--- config.mk ---
export PLATFORM = asap7
export DESIGN_NAME = reg_writeback_queue
export DESIGN_NICKNAME = d
export VERILOG_FILES = /design/src/rtl/reg_wb_pkg.sv /design/src/rtl/wb_match.sv /design/src/rtl/reg_writeback_queue.sv
export SDC_FILE = /design/constraint.sdc
export NUM_CORES = 1
export LEC_CHECK = 0
export CAP_MARGIN = 10
export CORE_UTILIZATION = 40
export CORNER = BC
export DETAILED_ROUTE_END_ITERATION = 10
export DONT_BUFFER_PORTS = 1
export PLACE_DENSITY = 0.68
export SYNTH_ARGS = -nofsm -noshare
export SYNTH_HDL_FRONTEND = slang
export SYNTH_SLANG_ARGS = --single-unit
--- constraint.sdc ---
# times in ps, capacitances in fF
create_clock -name clk -period 252 [get_ports clk]
set_clock_uncertainty 20 [all_clocks]
set_input_delay 25.2 -clock clk [delete_from_list [all_inputs] [get_ports clk]]
set_output_delay 25.2 -clock clk [all_outputs]
set_load 3 [all_outputs]
--- src/rtl/reg_wb_pkg.sv ---
// Shared widths and the queued writeback entry type for the register writeback queue.
package reg_wb_pkg;
  localparam int REG_ID_W = 4;
  localparam int DATA_W   = 16;
  localparam int NUM_REGS = 16;

  typedef struct packed {
    logic [REG_ID_W-1:0] rid;
    logic [DATA_W-1:0]   data;
  } wb_entry_t;
endpackage

--- src/rtl/wb_match.sv ---
// Youngest-match search over the live FIFO entries for one register read port.
module wb_match
  import reg_wb_pkg::*;
#(
  parameter int DEPTH = 4,
  parameter int PTR_W = $clog2(DEPTH),
  parameter int CNT_W = $clog2(DEPTH + 1)
) (
  input  wb_entry_t [DEPTH-1:0] entries,
  input  logic [PTR_W-1:0]      head,
  input  logic [CNT_W-1:0]      count,
  input  logic [REG_ID_W-1:0]   lookup_reg,
  output logic                  hit,
  output logic [DATA_W-1:0]     data
);
  logic [PTR_W-1:0] idx;

  // Walk oldest to youngest so the last match seen is the youngest one.
  always_comb begin
    hit  = 1'b0;
    data = '0;
    idx  = '0;
    for (int k = 0; k < DEPTH; k++) begin
      idx = head + PTR_W'(k);
      if (CNT_W'(k) < count && entries[idx].rid == lookup_reg) begin
        hit  = 1'b1;
        data = entries[idx].data;
      end
    end
  end
endmodule

--- src/rtl/reg_writeback_queue.sv ---
// Circular FIFO buffering register-file writebacks while the write port is busy.
// Define WB_QUEUE_BYPASS_EN to add two forwarding lookup ports (youngest match).
module reg_writeback_queue
  import reg_wb_pkg::*;
#(
  parameter int DEPTH = 4
) (
  input  logic                clk,
  input  logic                rst,
  input  logic                wb_valid,
  input  logic [REG_ID_W-1:0] wb_reg,
  input  logic [DATA_W-1:0]   wb_data,
  output logic                wb_ready,
  input  logic                rf_stall,
  output logic                WriteReg,
  output logic [REG_ID_W-1:0] DstReg,
  output logic [DATA_W-1:0]   DstData,
  output logic [NUM_REGS-1:0] pending
`ifdef WB_QUEUE_BYPASS_EN
  ,
  input  logic [REG_ID_W-1:0] lookup1_reg,
  input  logic [REG_ID_W-1:0] lookup2_reg,
  output logic                lookup1_hit,
  output logic                lookup2_hit,
  output logic [DATA_W-1:0]   lookup1_data,
  output logic [DATA_W-1:0]   lookup2_data
`endif
);
  localparam int PTR_W = $clog2(DEPTH);
  localparam int CNT_W = $clog2(DEPTH + 1);

  wb_entry_t [DEPTH-1:0] mem_q, mem_d;
  logic [PTR_W-1:0]      head_q, head_d, tail_q, tail_d;
  logic [CNT_W-1:0]      count_q, count_d;
  logic [DEPTH-1:0]      live;
  logic                  push, pop;

  assign wb_ready = (count_q < CNT_W'(DEPTH)) && !rst;
  assign WriteReg = (count_q != '0) && !rf_stall && !rst;
  assign push     = wb_valid && wb_ready;
  assign pop      = WriteReg;
  assign DstReg   = (count_q != '0) ? mem_q[head_q].rid  : '0;
  assign DstData  = (count_q != '0) ? mem_q[head_q].data : '0;

  // A slot is live when its distance from head is below the occupancy.
  for (genvar i = 0; i < DEPTH; i++) begin : g_live
    logic [PTR_W-1:0] age;
    assign age     = PTR_W'(i) - head_q;
    assign live[i] = CNT_W'(age) < count_q;
  end

  always_comb begin
    pending = '0;
    for (int i = 0; i < DEPTH; i++)
      if (live[i]) pending[mem_q[i].rid] = 1'b1;
  end

  always_comb begin
    mem_d   = mem_q;
    head_d  = head_q;
    tail_d  = tail_q;
    count_d = count_q;
    if (push) begin
      mem_d[tail_q] = '{rid: wb_reg, data: wb_data};
      tail_d        = tail_q + 1'b1;
    end
    if (pop) head_d = head_q + 1'b1;
    case ({push, pop})
      2'b10:   count_d = count_q + 1'b1;
      2'b01:   count_d = count_q - 1'b1;
      default: count_d = count_q;
    endcase
  end

  always_ff @(posedge clk) begin
    if (rst) begin
      mem_q   <= '0;
      head_q  <= '0;
      tail_q  <= '0;
      count_q <= '0;
    end else begin
      mem_q   <= mem_d;
      head_q  <= head_d;
      tail_q  <= tail_d;
      count_q <= count_d;
    end
  end

`ifdef WB_QUEUE_BYPASS_EN
  wb_match #(.DEPTH(DEPTH)) u_match1 (
    .entries(mem_q), .head(head_q), .count(count_q),
    .lookup_reg(lookup1_reg), .hit(lookup1_hit), .data(lookup1_data)
  );
  wb_match #(.DEPTH(DEPTH)) u_match2 (
    .entries(mem_q), .head(head_q), .count(count_q),
    .lookup_reg(lookup2_reg), .hit(lookup2_hit), .data(lookup2_data)
  );
`endif
endmodule

==> metrics.md, run 1 <==
| Metric | Value |
|---|---|
| Syn Inst Count | `593` |
| Largest net degree at the start of global routing | `48` |
| Die Height | `15.5 um` |
| Mapped Nets | `617` |
| Synthesized flop and latch total | `87` |
| Synth Warn # | `1` |
| Synthesized area | `73.3 sq um` |
| Number of diodes | `0` |
| Synth top area share | `34.6%` |
| Clk root buf | `BUFx4` |
| Fin crit share | `111%` |
| Largest area contributor in the netlist | `DFFHQNx1` |
| Grt total ovfl | `0` |
| Critical Path Start | `head_q[0]` |
| Cell variety after synth | `29` |
| Area delta synth->final | `14.7%` |
| Synth Flop Type | `DFFHQNx1` |
| Dpl cells | `655` |
| Clock Path Buffers | `2` |
| Switching power total | `0.000339 W` |
| Clk slew on worst S/H paths | `21 ps` |
| VDD IR max | `4830 uV` |
| Inserted Clock Buffers | `9` |
| Total chip power | `0.00121 W` |
| Worst Setup Start Kind | `flip-flop` |
| Max cap viols | `0` |
| Synth area leaders | `DFFHQNx1, OA211x2, NAND2x1` |
| Worst min-delay path class | `input pin to flip-flop` |
| Initial Util | `41.0%` |
| Sequential cell area fraction in the yosys report | `34.6%` |
| Vias/cell | `7.41` |
| List of most frequent post-synthesis cells | `NAND2x1, OA211x2, DFFHQNx1` |
| Failing checks | `setup timing` |
| Syn_area_per_cell | `0.124 sq um` |
| Fin nets | `705` |
| Tmin final | `280 ps` |
| Clock power share | `31.0%` |
| Total GRT Usage | `7.97%` |
| Core area | `179 sq um` |
| RSZ-0062 raised after global routing | `yes` |
| Worst Hold Launch | `rst` |
| Row count | `49` |
| DIE WIDTH | `15.5 um` |
| Crit. End Element | `output port` |
| Clock sinks | `87` |
| Multi-input gate area | `40.9 sq um` |
| Relative slew slack | `71.0%` |
| Die area | `241 sq um` |
| Kind of critical path | `flip-flop to output port` |
| Vias in the first global route | `5132` |
| P per Cell Area | `14400 nW/um^2` |
| LEAKAGE | `56.0 nW` |
| Slew Viols, Final | `0` |
| Setup violators final | `29` |
| # DRC | `0` |
| IO Pins | `62` |
| Asr flop ratio synth | `0%` |
| Worst R2R Start | `count_q[2]` |
| Final worst slack | `-27.8 ps` |
| Critical Path RT | `207 ps` |
| Flop pwr share | `47.3%` |
| CTS tree | `done` |
| Cell Area, Placed | `73.3 sq um` |
| First-pass GRT wire length | `2540 um` |
| HPWL after detailed placement | `1030 um` |
| Final instance area | `84.1 sq um` |
| Pre-antenna DRT Iters | `4` |
| FF/Latch Area | `25.4 sq um` |
| Total wire length | `1590 um` |
| Vias | `5811` |
| Run status | `complete, but fails checks` |
| GP Congestion | `0.595` |
| H-tree Lvls | `3` |
| Top-count cell post-synth | `NAND2x1` |
| Net Sw Frac | `28.1%` |
| Final hold vios | `0` |
| Worst-Skew Late Latency | `49 ps` |
| Critical-path maximum fanout | `8` |
| Fin cells | `784` |
| Filler Cells Inserted | `873` |
| Wire per inst | `2.03 um` |
| Worst Path Arrival | `235 ps` |
| Worst Tran Pin Value | `92.8 ps` |
| ANT nets after route | `0` |
| Internal | `0.000868 W` |
| Port-buffer cells | `0` |
| Ratio of cells with drive above 1 in the final layout | `50.4%` |
| Fmax | `3.57 GHz` |
| R2R setup slack | `23 ps` |
| Logic gate share of total power | `21.7%` |
| Drt initial violations | `121` |
[cells in the final DEF (no fill, tap or decap), types with 14 or more instances in the layout]
cell,netlist,layout
NOR2x1,19,19
AND2x2,15,15
OA211x2,121,121
AO32x1,18,18
INVx1,57,56
OA21x2,24,24
OR3x2,15,19
AND3x1,15,14
BUFx3,11,20
DFFHQNx1,87,83
BUFx2,39,109
NAND2x1,125,125
[critical path: stages (launching register included)]
cell	delay, ps
DFFHQNx2	55
AO211x2	23
OA211x2	28
NOR3x1	21
AO32x1	29
OR3x2	28
[timing repair]
action / CTS / global route
gates resized for setup: 14 / 4
setup buffers: 5 / 0
hold endpoints to repair: 85 / 0
endpoints found under the setup margin: 36 / 37
pin swaps: 12 / 12
hold buffers: 108 / 0
[logic make-up after synthesis]
group                     share of synthesized area, %
xor gates and xnor gates                         0.875
buffers and inverters                             9.63
AOI/OAI and AO/OA                                 28.6
and+or+nand+nor                                   26.2
DFF                                               34.6
[layout make-up]
type	count	area share [%]
tap	98	3.40
timing repair buffer	132	12.2
clock inverter	3	0.312
multi-input combinational	394	48.7
clock buffer	13	2.12
sequential	87	30.2
inverter	57	2.98
[stage by stage]
| stage | utilization (%) | TNS (ps) | setup WS, ps | hold WS [ps] |
|---|---|---|---|---|
| 6_report | 47.1 | -496 | -27.8 | 2.09 |
| 3_5_place_dp | 41.1 | 0 | 18.9 | 1.04 |
| 2_1_floorplan | - | 0 | 33.3 | -0.0656 |
| 4_1_cts | 47.0 | -598 | -26.2 | 1.15 |
| 3_3_place_gp | 41.1 | 0 | 22.7 | 1.00 |
| 5_1_grt | 47.1 | -769 | -33.8 | 0.518 |
[state kept, by name (all words and copies together), names as in the netlist]
register	cells
mem_q	80
count_q	3
tail_q	2
head_q	2
[per-layer routing]
metal / vias to the layer above / routed length (um) / global-route usage [%]
M6: 0 / 0 / 0
M5: 0 / 33 / 1.88
M3: 408 / 784 / 15.9
M2: 3107 / 598 / 17.9
M7: - / 0 / 0.0704
M1: 2240 / - / -
M4: 56 / 174 / 3.10
[path summary, 6_finish.rpt]
| path | endpoint | depth (start not counted) |
|---|---|---|
| min reg2reg | tail_q[1] | 2 |
| min | count_q[2] | 5 |
| max | pending[3] | 5 |
| max reg2reg | mem_q[23] | 7 |
[power by group through the flow]
stage               registers [W]  logic [W]  clock network [W]
floorplan                0.000580   0.000214                  0
global placement         0.000592   0.000210                  0
detailed placement       0.000592   0.000212                  0
CTS                      0.000571   0.000261           0.000376
global route             0.000573   0.000274           0.000389
finish                   0.000572   0.000262           0.000374
(Power assumes the default switching activity.)
==> run 2, diff against run 1 <==
--- a/config.mk
+++ b/config.mk
@@ -14,3 +14,4 @@
 export SYNTH_ARGS = -nofsm -noshare
 export SYNTH_HDL_FRONTEND = slang
 export SYNTH_SLANG_ARGS = --single-unit
+export TNS_END_PERCENT = 5
==> constraint.sdc (replaced) <==
# times in ps, capacitances in fF
create_clock -name clk -period 310 [get_ports clk]
set_clock_uncertainty 20 [all_clocks]
set_input_delay 31 -clock clk [delete_from_list [all_inputs] [get_ports clk]]
set_output_delay 31 -clock clk [all_outputs]
set_load 3 [all_outputs]
==> metrics.md, run 2 (synthesis results as in run 1) <==
| Metric | Value |
|---|---|
| IO Pins | `62` |
| Clk slew on worst S/H paths | `19 ps` |
| Crit. End Element | `output port` |
| Clk root buf | `BUFx4` |
| Port-buffer cells | `0` |
| Fin crit share | `97.2%` |
| Number of diodes | `0` |
| Fin nets | `674` |
| R2R setup slack | `60 ps` |
| Final instance area | `80.9 sq um` |
| Fmax | `3.32 GHz` |
| VDD IR max | `3260 uV` |
| Inserted Clock Buffers | `9` |
| Pre-antenna DRT Iters | `4` |
| Grt total ovfl | `0` |
| Vias | `5678` |
| Largest reg by FF count | `mem_q` |
| Clock sinks | `87` |
| Top flop regs | `mem_q (80), count_q (3)` |
| CTS tree | `done` |
| Tmin final | `301 ps` |
| Sum of negative setup slack | `0 ps` |
| Max cap viols | `0` |
| Setup violators final | `0` |
| LEAKAGE | `52.9 nW` |
| Max reg flops | `80` |
| HPWL after detailed placement | `1060 um` |
| Cell Area, Placed | `73.0 sq um` |
| Critical-path maximum fanout | `16` |
| DIE WIDTH | `15.5 um` |
| Worst Path Arrival | `250 ps` |
| Initial Util | `41.0%` |
| # DRC | `0` |
| Run status | `finished clean` |
| Area delta synth->final | `10.3%` |
| Vias in the first global route | `5069` |
| Ratio of cells with drive above 1 in the final layout | `47.0%` |
| Relative slew slack | `59.7%` |
| Worst min-delay path class | `input pin to flip-flop` |
| Final hold vios | `0` |
| P per Cell Area | `11200 nW/um^2` |
| Hold_ws | `6.15 ps` |
| Critical Path RT | `259 ps` |
| RSZ-0062 raised after global routing | `no` |
| H-tree Lvls | `3` |
| Worst Setup Start Kind | `flip-flop` |
| Total GRT Usage | `8.05%` |
| Final core area utilization | `45.3%` |
| GP Congestion | `0.599` |
| First-pass GRT wire length | `2520 um` |
| Wire per inst | `2.15 um` |
| Die Height | `15.5 um` |
| Row count | `49` |
| Worst Tran Pin Value | `129 ps` |
| Most frequent cells in the layout | `NAND2x1, OA211x2, BUFx2` |
| Commonest non-fill, non-tap cell in the layout | `NAND2x1` |
| ANT nets after route | `0` |
| Kind of critical path | `flip-flop to output port` |
| Largest net degree at the start of global routing | `67` |
| Setup bufs post-CTS | `0` |
| Drt initial violations | `149` |
| Post-Place Setup Slack | `59.9 ps` |
| Vias/cell | `7.56` |
| Final worst slack | `8.68 ps` |
| Core area | `179 sq um` |
| Die area | `241 sq um` |
| Worst-Skew Late Latency | `48 ps` |
| Slew Viols, Final | `0` |
| Clock Path Buffers | `2` |
| Total wire length | `1610 um` |
-- run 2: routing by layer --
layer / track usage (%) / wire, um / vias to the layer above
M1: - / - / 2176
M2: 18.4 / 624 / 3109
M3: 16.1 / 792 / 349
M4: 2.68 / 161 / 44
M5: 1.91 / 34 / 0
M6: 0 / 0 / 0
M7: 0 / 0 / -
-- run 2: where the power goes --
part | internal (W) | total [W] | switching (W)
Sequential | 0.000445 | 0.000468 | 0.0000231
Combinational | 0.0000977 | 0.000196 | 0.0000981
Clock | 0.000104 | 0.000242 | 0.000138
Total | 0.000647 | 0.000906 | 0.000259
-- run 2: worst paths after layout --
path,from,end,depth (start not counted)
setup reg to reg,count_q[2],mem_q[7],7
hold / removal,rf_stall,count_q[2],5
setup / recovery,head_q[0],pending[0],5
hold reg to reg,tail_q[1],tail_q[1],2
-- run 2: timing repair --
item                       4_1_cts  5_1_grt
hold buffers                    87        0
setup endpoints to repair        0       25
hold endpoints to repair        85        0
resized for setup                0        5
-- run 2: per-stage QoR --
| stage | power [W] | cells |
|---|---|---|
| final | 0.000906 | 751 |
| after global routing | 0.000929 | 751 |
| after CTS | 0.000908 | 751 |
| after detailed placement | 0.000652 | 650 |
| after global placement | 0.000650 | 650 |
| after floorplan | 0.000646 | 593 |
-- run 2: critical path: stages, from the launching register on --
cell	delay, ps
DFFHQNx2	68
OA21x2	26
OA21x2	22
AOI211x1	26
AO32x1	30
OR3x2	27
-- run 2: area by class of cell --
class,instances,area (sq um)
Inverter,57,2.49
Fill cell,892,97.7
Sequential cell,87,25.4
Timing Repair Buffer,101,7.77
Clock buffer,14,1.46
Tap cell,98,2.86
Multi-Input combinational cell,394,40.9
==> run 3, diff against run 2 <==
--- a/config.mk
+++ b/config.mk
@@ -10,7 +10,6 @@
 export CORNER = BC
 export DETAILED_ROUTE_END_ITERATION = 10
 export DONT_BUFFER_PORTS = 1
-export PLACE_DENSITY = 0.68
 export SYNTH_ARGS = -nofsm -noshare
 export SYNTH_HDL_FRONTEND = slang
 export SYNTH_SLANG_ARGS = --single-unit
==> constraint.sdc (replaced) <==
# times in ps, capacitances in fF
create_clock -name clk -period 305 [get_ports clk]
set_clock_uncertainty 20 [all_clocks]
set_input_delay 30.5 -clock clk [delete_from_list [all_inputs] [get_ports clk]]
set_output_delay 30.5 -clock clk [all_outputs]
set_load 3 [all_outputs]
==> metrics.md, run 3 (synthesis results as in run 1) <==
| Metric | Value |
|---|---|
| Run status | `finished clean` |
| Max cap viols | `0` |
| FF/Latch Area | `25.4 sq um` |
| LEAKAGE | `54.0 nW` |
| Commonest non-fill, non-tap cell in the layout | `NAND2x1` |
| VDD IR max | `4280 uV` |
| Wire per inst | `2.09 um` |
| Fmax | `3.39 GHz` |
| Port-buffer cells | `0` |
| Relative slew slack | `61.5%` |
| Worst Tran Pin Value | `123 ps` |
| Grt total ovfl | `0` |
| Fin crit share | `96.8%` |
| Final instance area | `81.8 sq um` |
| Total GRT Usage | `7.89%` |
| IO Pins | `62` |
| H-tree Lvls | `3` |
| Max reg flops | `80` |
| Vias | `5562` |
| RSZ-0062 raised after global routing | `no` |
| Crit-path leading delay family | `compound AO/OA/AOI/OAI gates` |
| Critical Path RT | `255 ps` |
| Buf/Inv on CP | `0` |
| Filler Cells Inserted | `939` |
| CTS tree | `done` |
| Critical path's slowest cell | `DFFHQNx2` |
| P per Cell Area | `12400 nW/um^2` |
| Cell Area, Placed | `73.0 sq um` |
| Largest reg by FF count | `mem_q` |
| Clk root buf | `BUFx4` |
| Crit. End Element | `output port` |
| Worst-Skew Late Latency | `48 ps` |
| Sum of negative setup slack | `0 ps` |
| Drt initial violations | `127` |
| Core area | `179 sq um` |
| Number of diodes | `0` |
| Vias/cell | `7.39` |
| Setup violators final | `0` |
| Critical path, cell by cell | `AO211x2 -> OA211x2 -> NOR3x1 -> AO32x1 -> OR3x2` |
| Worst min-delay path class | `input pin to flip-flop` |
| Critical-path maximum fanout | `16` |
| Worst Path Arrival | `245 ps` |
| Total chip power | `0.00101 W` |
| Inserted Clock Buffers | `9` |
| Initial Util | `41.0%` |
| Top flop regs | `mem_q (80), count_q (3)` |
| Clock Path Buffers | `2` |
| Clock sinks | `87` |
| Worst Setup Start Kind | `flip-flop` |
| Area delta synth->final | `11.5%` |
| DIE WIDTH | `15.5 um` |
| Vias in the first global route | `5082` |
| Kind of critical path | `flip-flop to output port` |
| Hold_ws | `4.90 ps` |
| Setup bufs post-CTS | `0` |
| Tmin final | `295 ps` |
| HPWL after detailed placement | `1020 um` |
| # DRC | `0` |
| Multi-input gate area | `40.9 sq um` |
| Total wire length | `1570 um` |
| Clk slew on worst S/H paths | `20 ps` |
| Row count | `49` |
| First-pass GRT wire length | `2480 um` |
| Die area | `241 sq um` |
| Ratio of cells with drive above 1 in the final layout | `47.2%` |
| Largest net degree at the start of global routing | `68` |
| Final core area utilization | `45.8%` |
| Largest stage delay, worst path | `64 ps` |
| Slew Viols, Final | `0` |
| Fin nets | `674` |
| ANT nets after route | `0` |
| Most frequent cells in the layout | `NAND2x1, OA211x2, BUFx2` |
| Pre-antenna DRT Iters | `4` |
| Final hold vios | `0` |
| GP Congestion | `0.621` |
| Die Height | `15.5 um` |
run 3: area by class of cell:
type	count	share of cell area (%)
multi-input cells	394	50.0
well taps	98	3.50
repair buffers	101	9.54
flip-flops and latches	87	31.1
inverters	57	3.05
clock inverters	2	0.214
clock buffers	14	2.60
run 3: worst register-to-register path: stages, from the launching register on:
cell and delay, ps:
DFFHQNx1 41, INVx1 9, OR3x2 32, OR3x1 54, BUFx3 40, NAND2x1 19, OA211x2 20, BUFx2 13
run 3: power by group:
part / internal, W / switching [W]
Clock: 0.000189 / 0.000155
Sequential: 0.000452 / 0.0000222
Combinational: 0.0000983 / 0.0000981
run 3: worst paths after layout:
path / start / endpoint / slack, ps / cells after the start
max: head_q[1] / pending[7] / 10 / 5
min: wb_data[11] / mem_q[51] / 5 / 4
max reg2reg: count_q[2] / mem_q[73] / 52 / 7
min reg2reg: tail_q[1] / tail_q[1] / 30 / 2
run 3: per-layer routing:
metal / wire length (um) / global-route usage, % / vias up
M4: 116 / 2.18 / 50
M5: 48 / 2.64 / 0
M1: - / - / 2178
M2: 643 / 18.1 / 3032
M7: 0 / 0 / -
M3: 762 / 15.5 / 302
M6: 0 / 0 / 0
run 3: metrics by stage:
step	setup WS, ps	std cells
floorplan	81.0	593
global placement	54.8	649
detailed placement	51.1	649
CTS	1.88	753
global route	1.10	753
finish	9.91	753
run 3: timing repair:
action	4_1_cts	5_1_grt
hold endpoints to repair	85	0
setup endpoints to repair	14	18
resized for setup	1	3
hold buffers	88	0
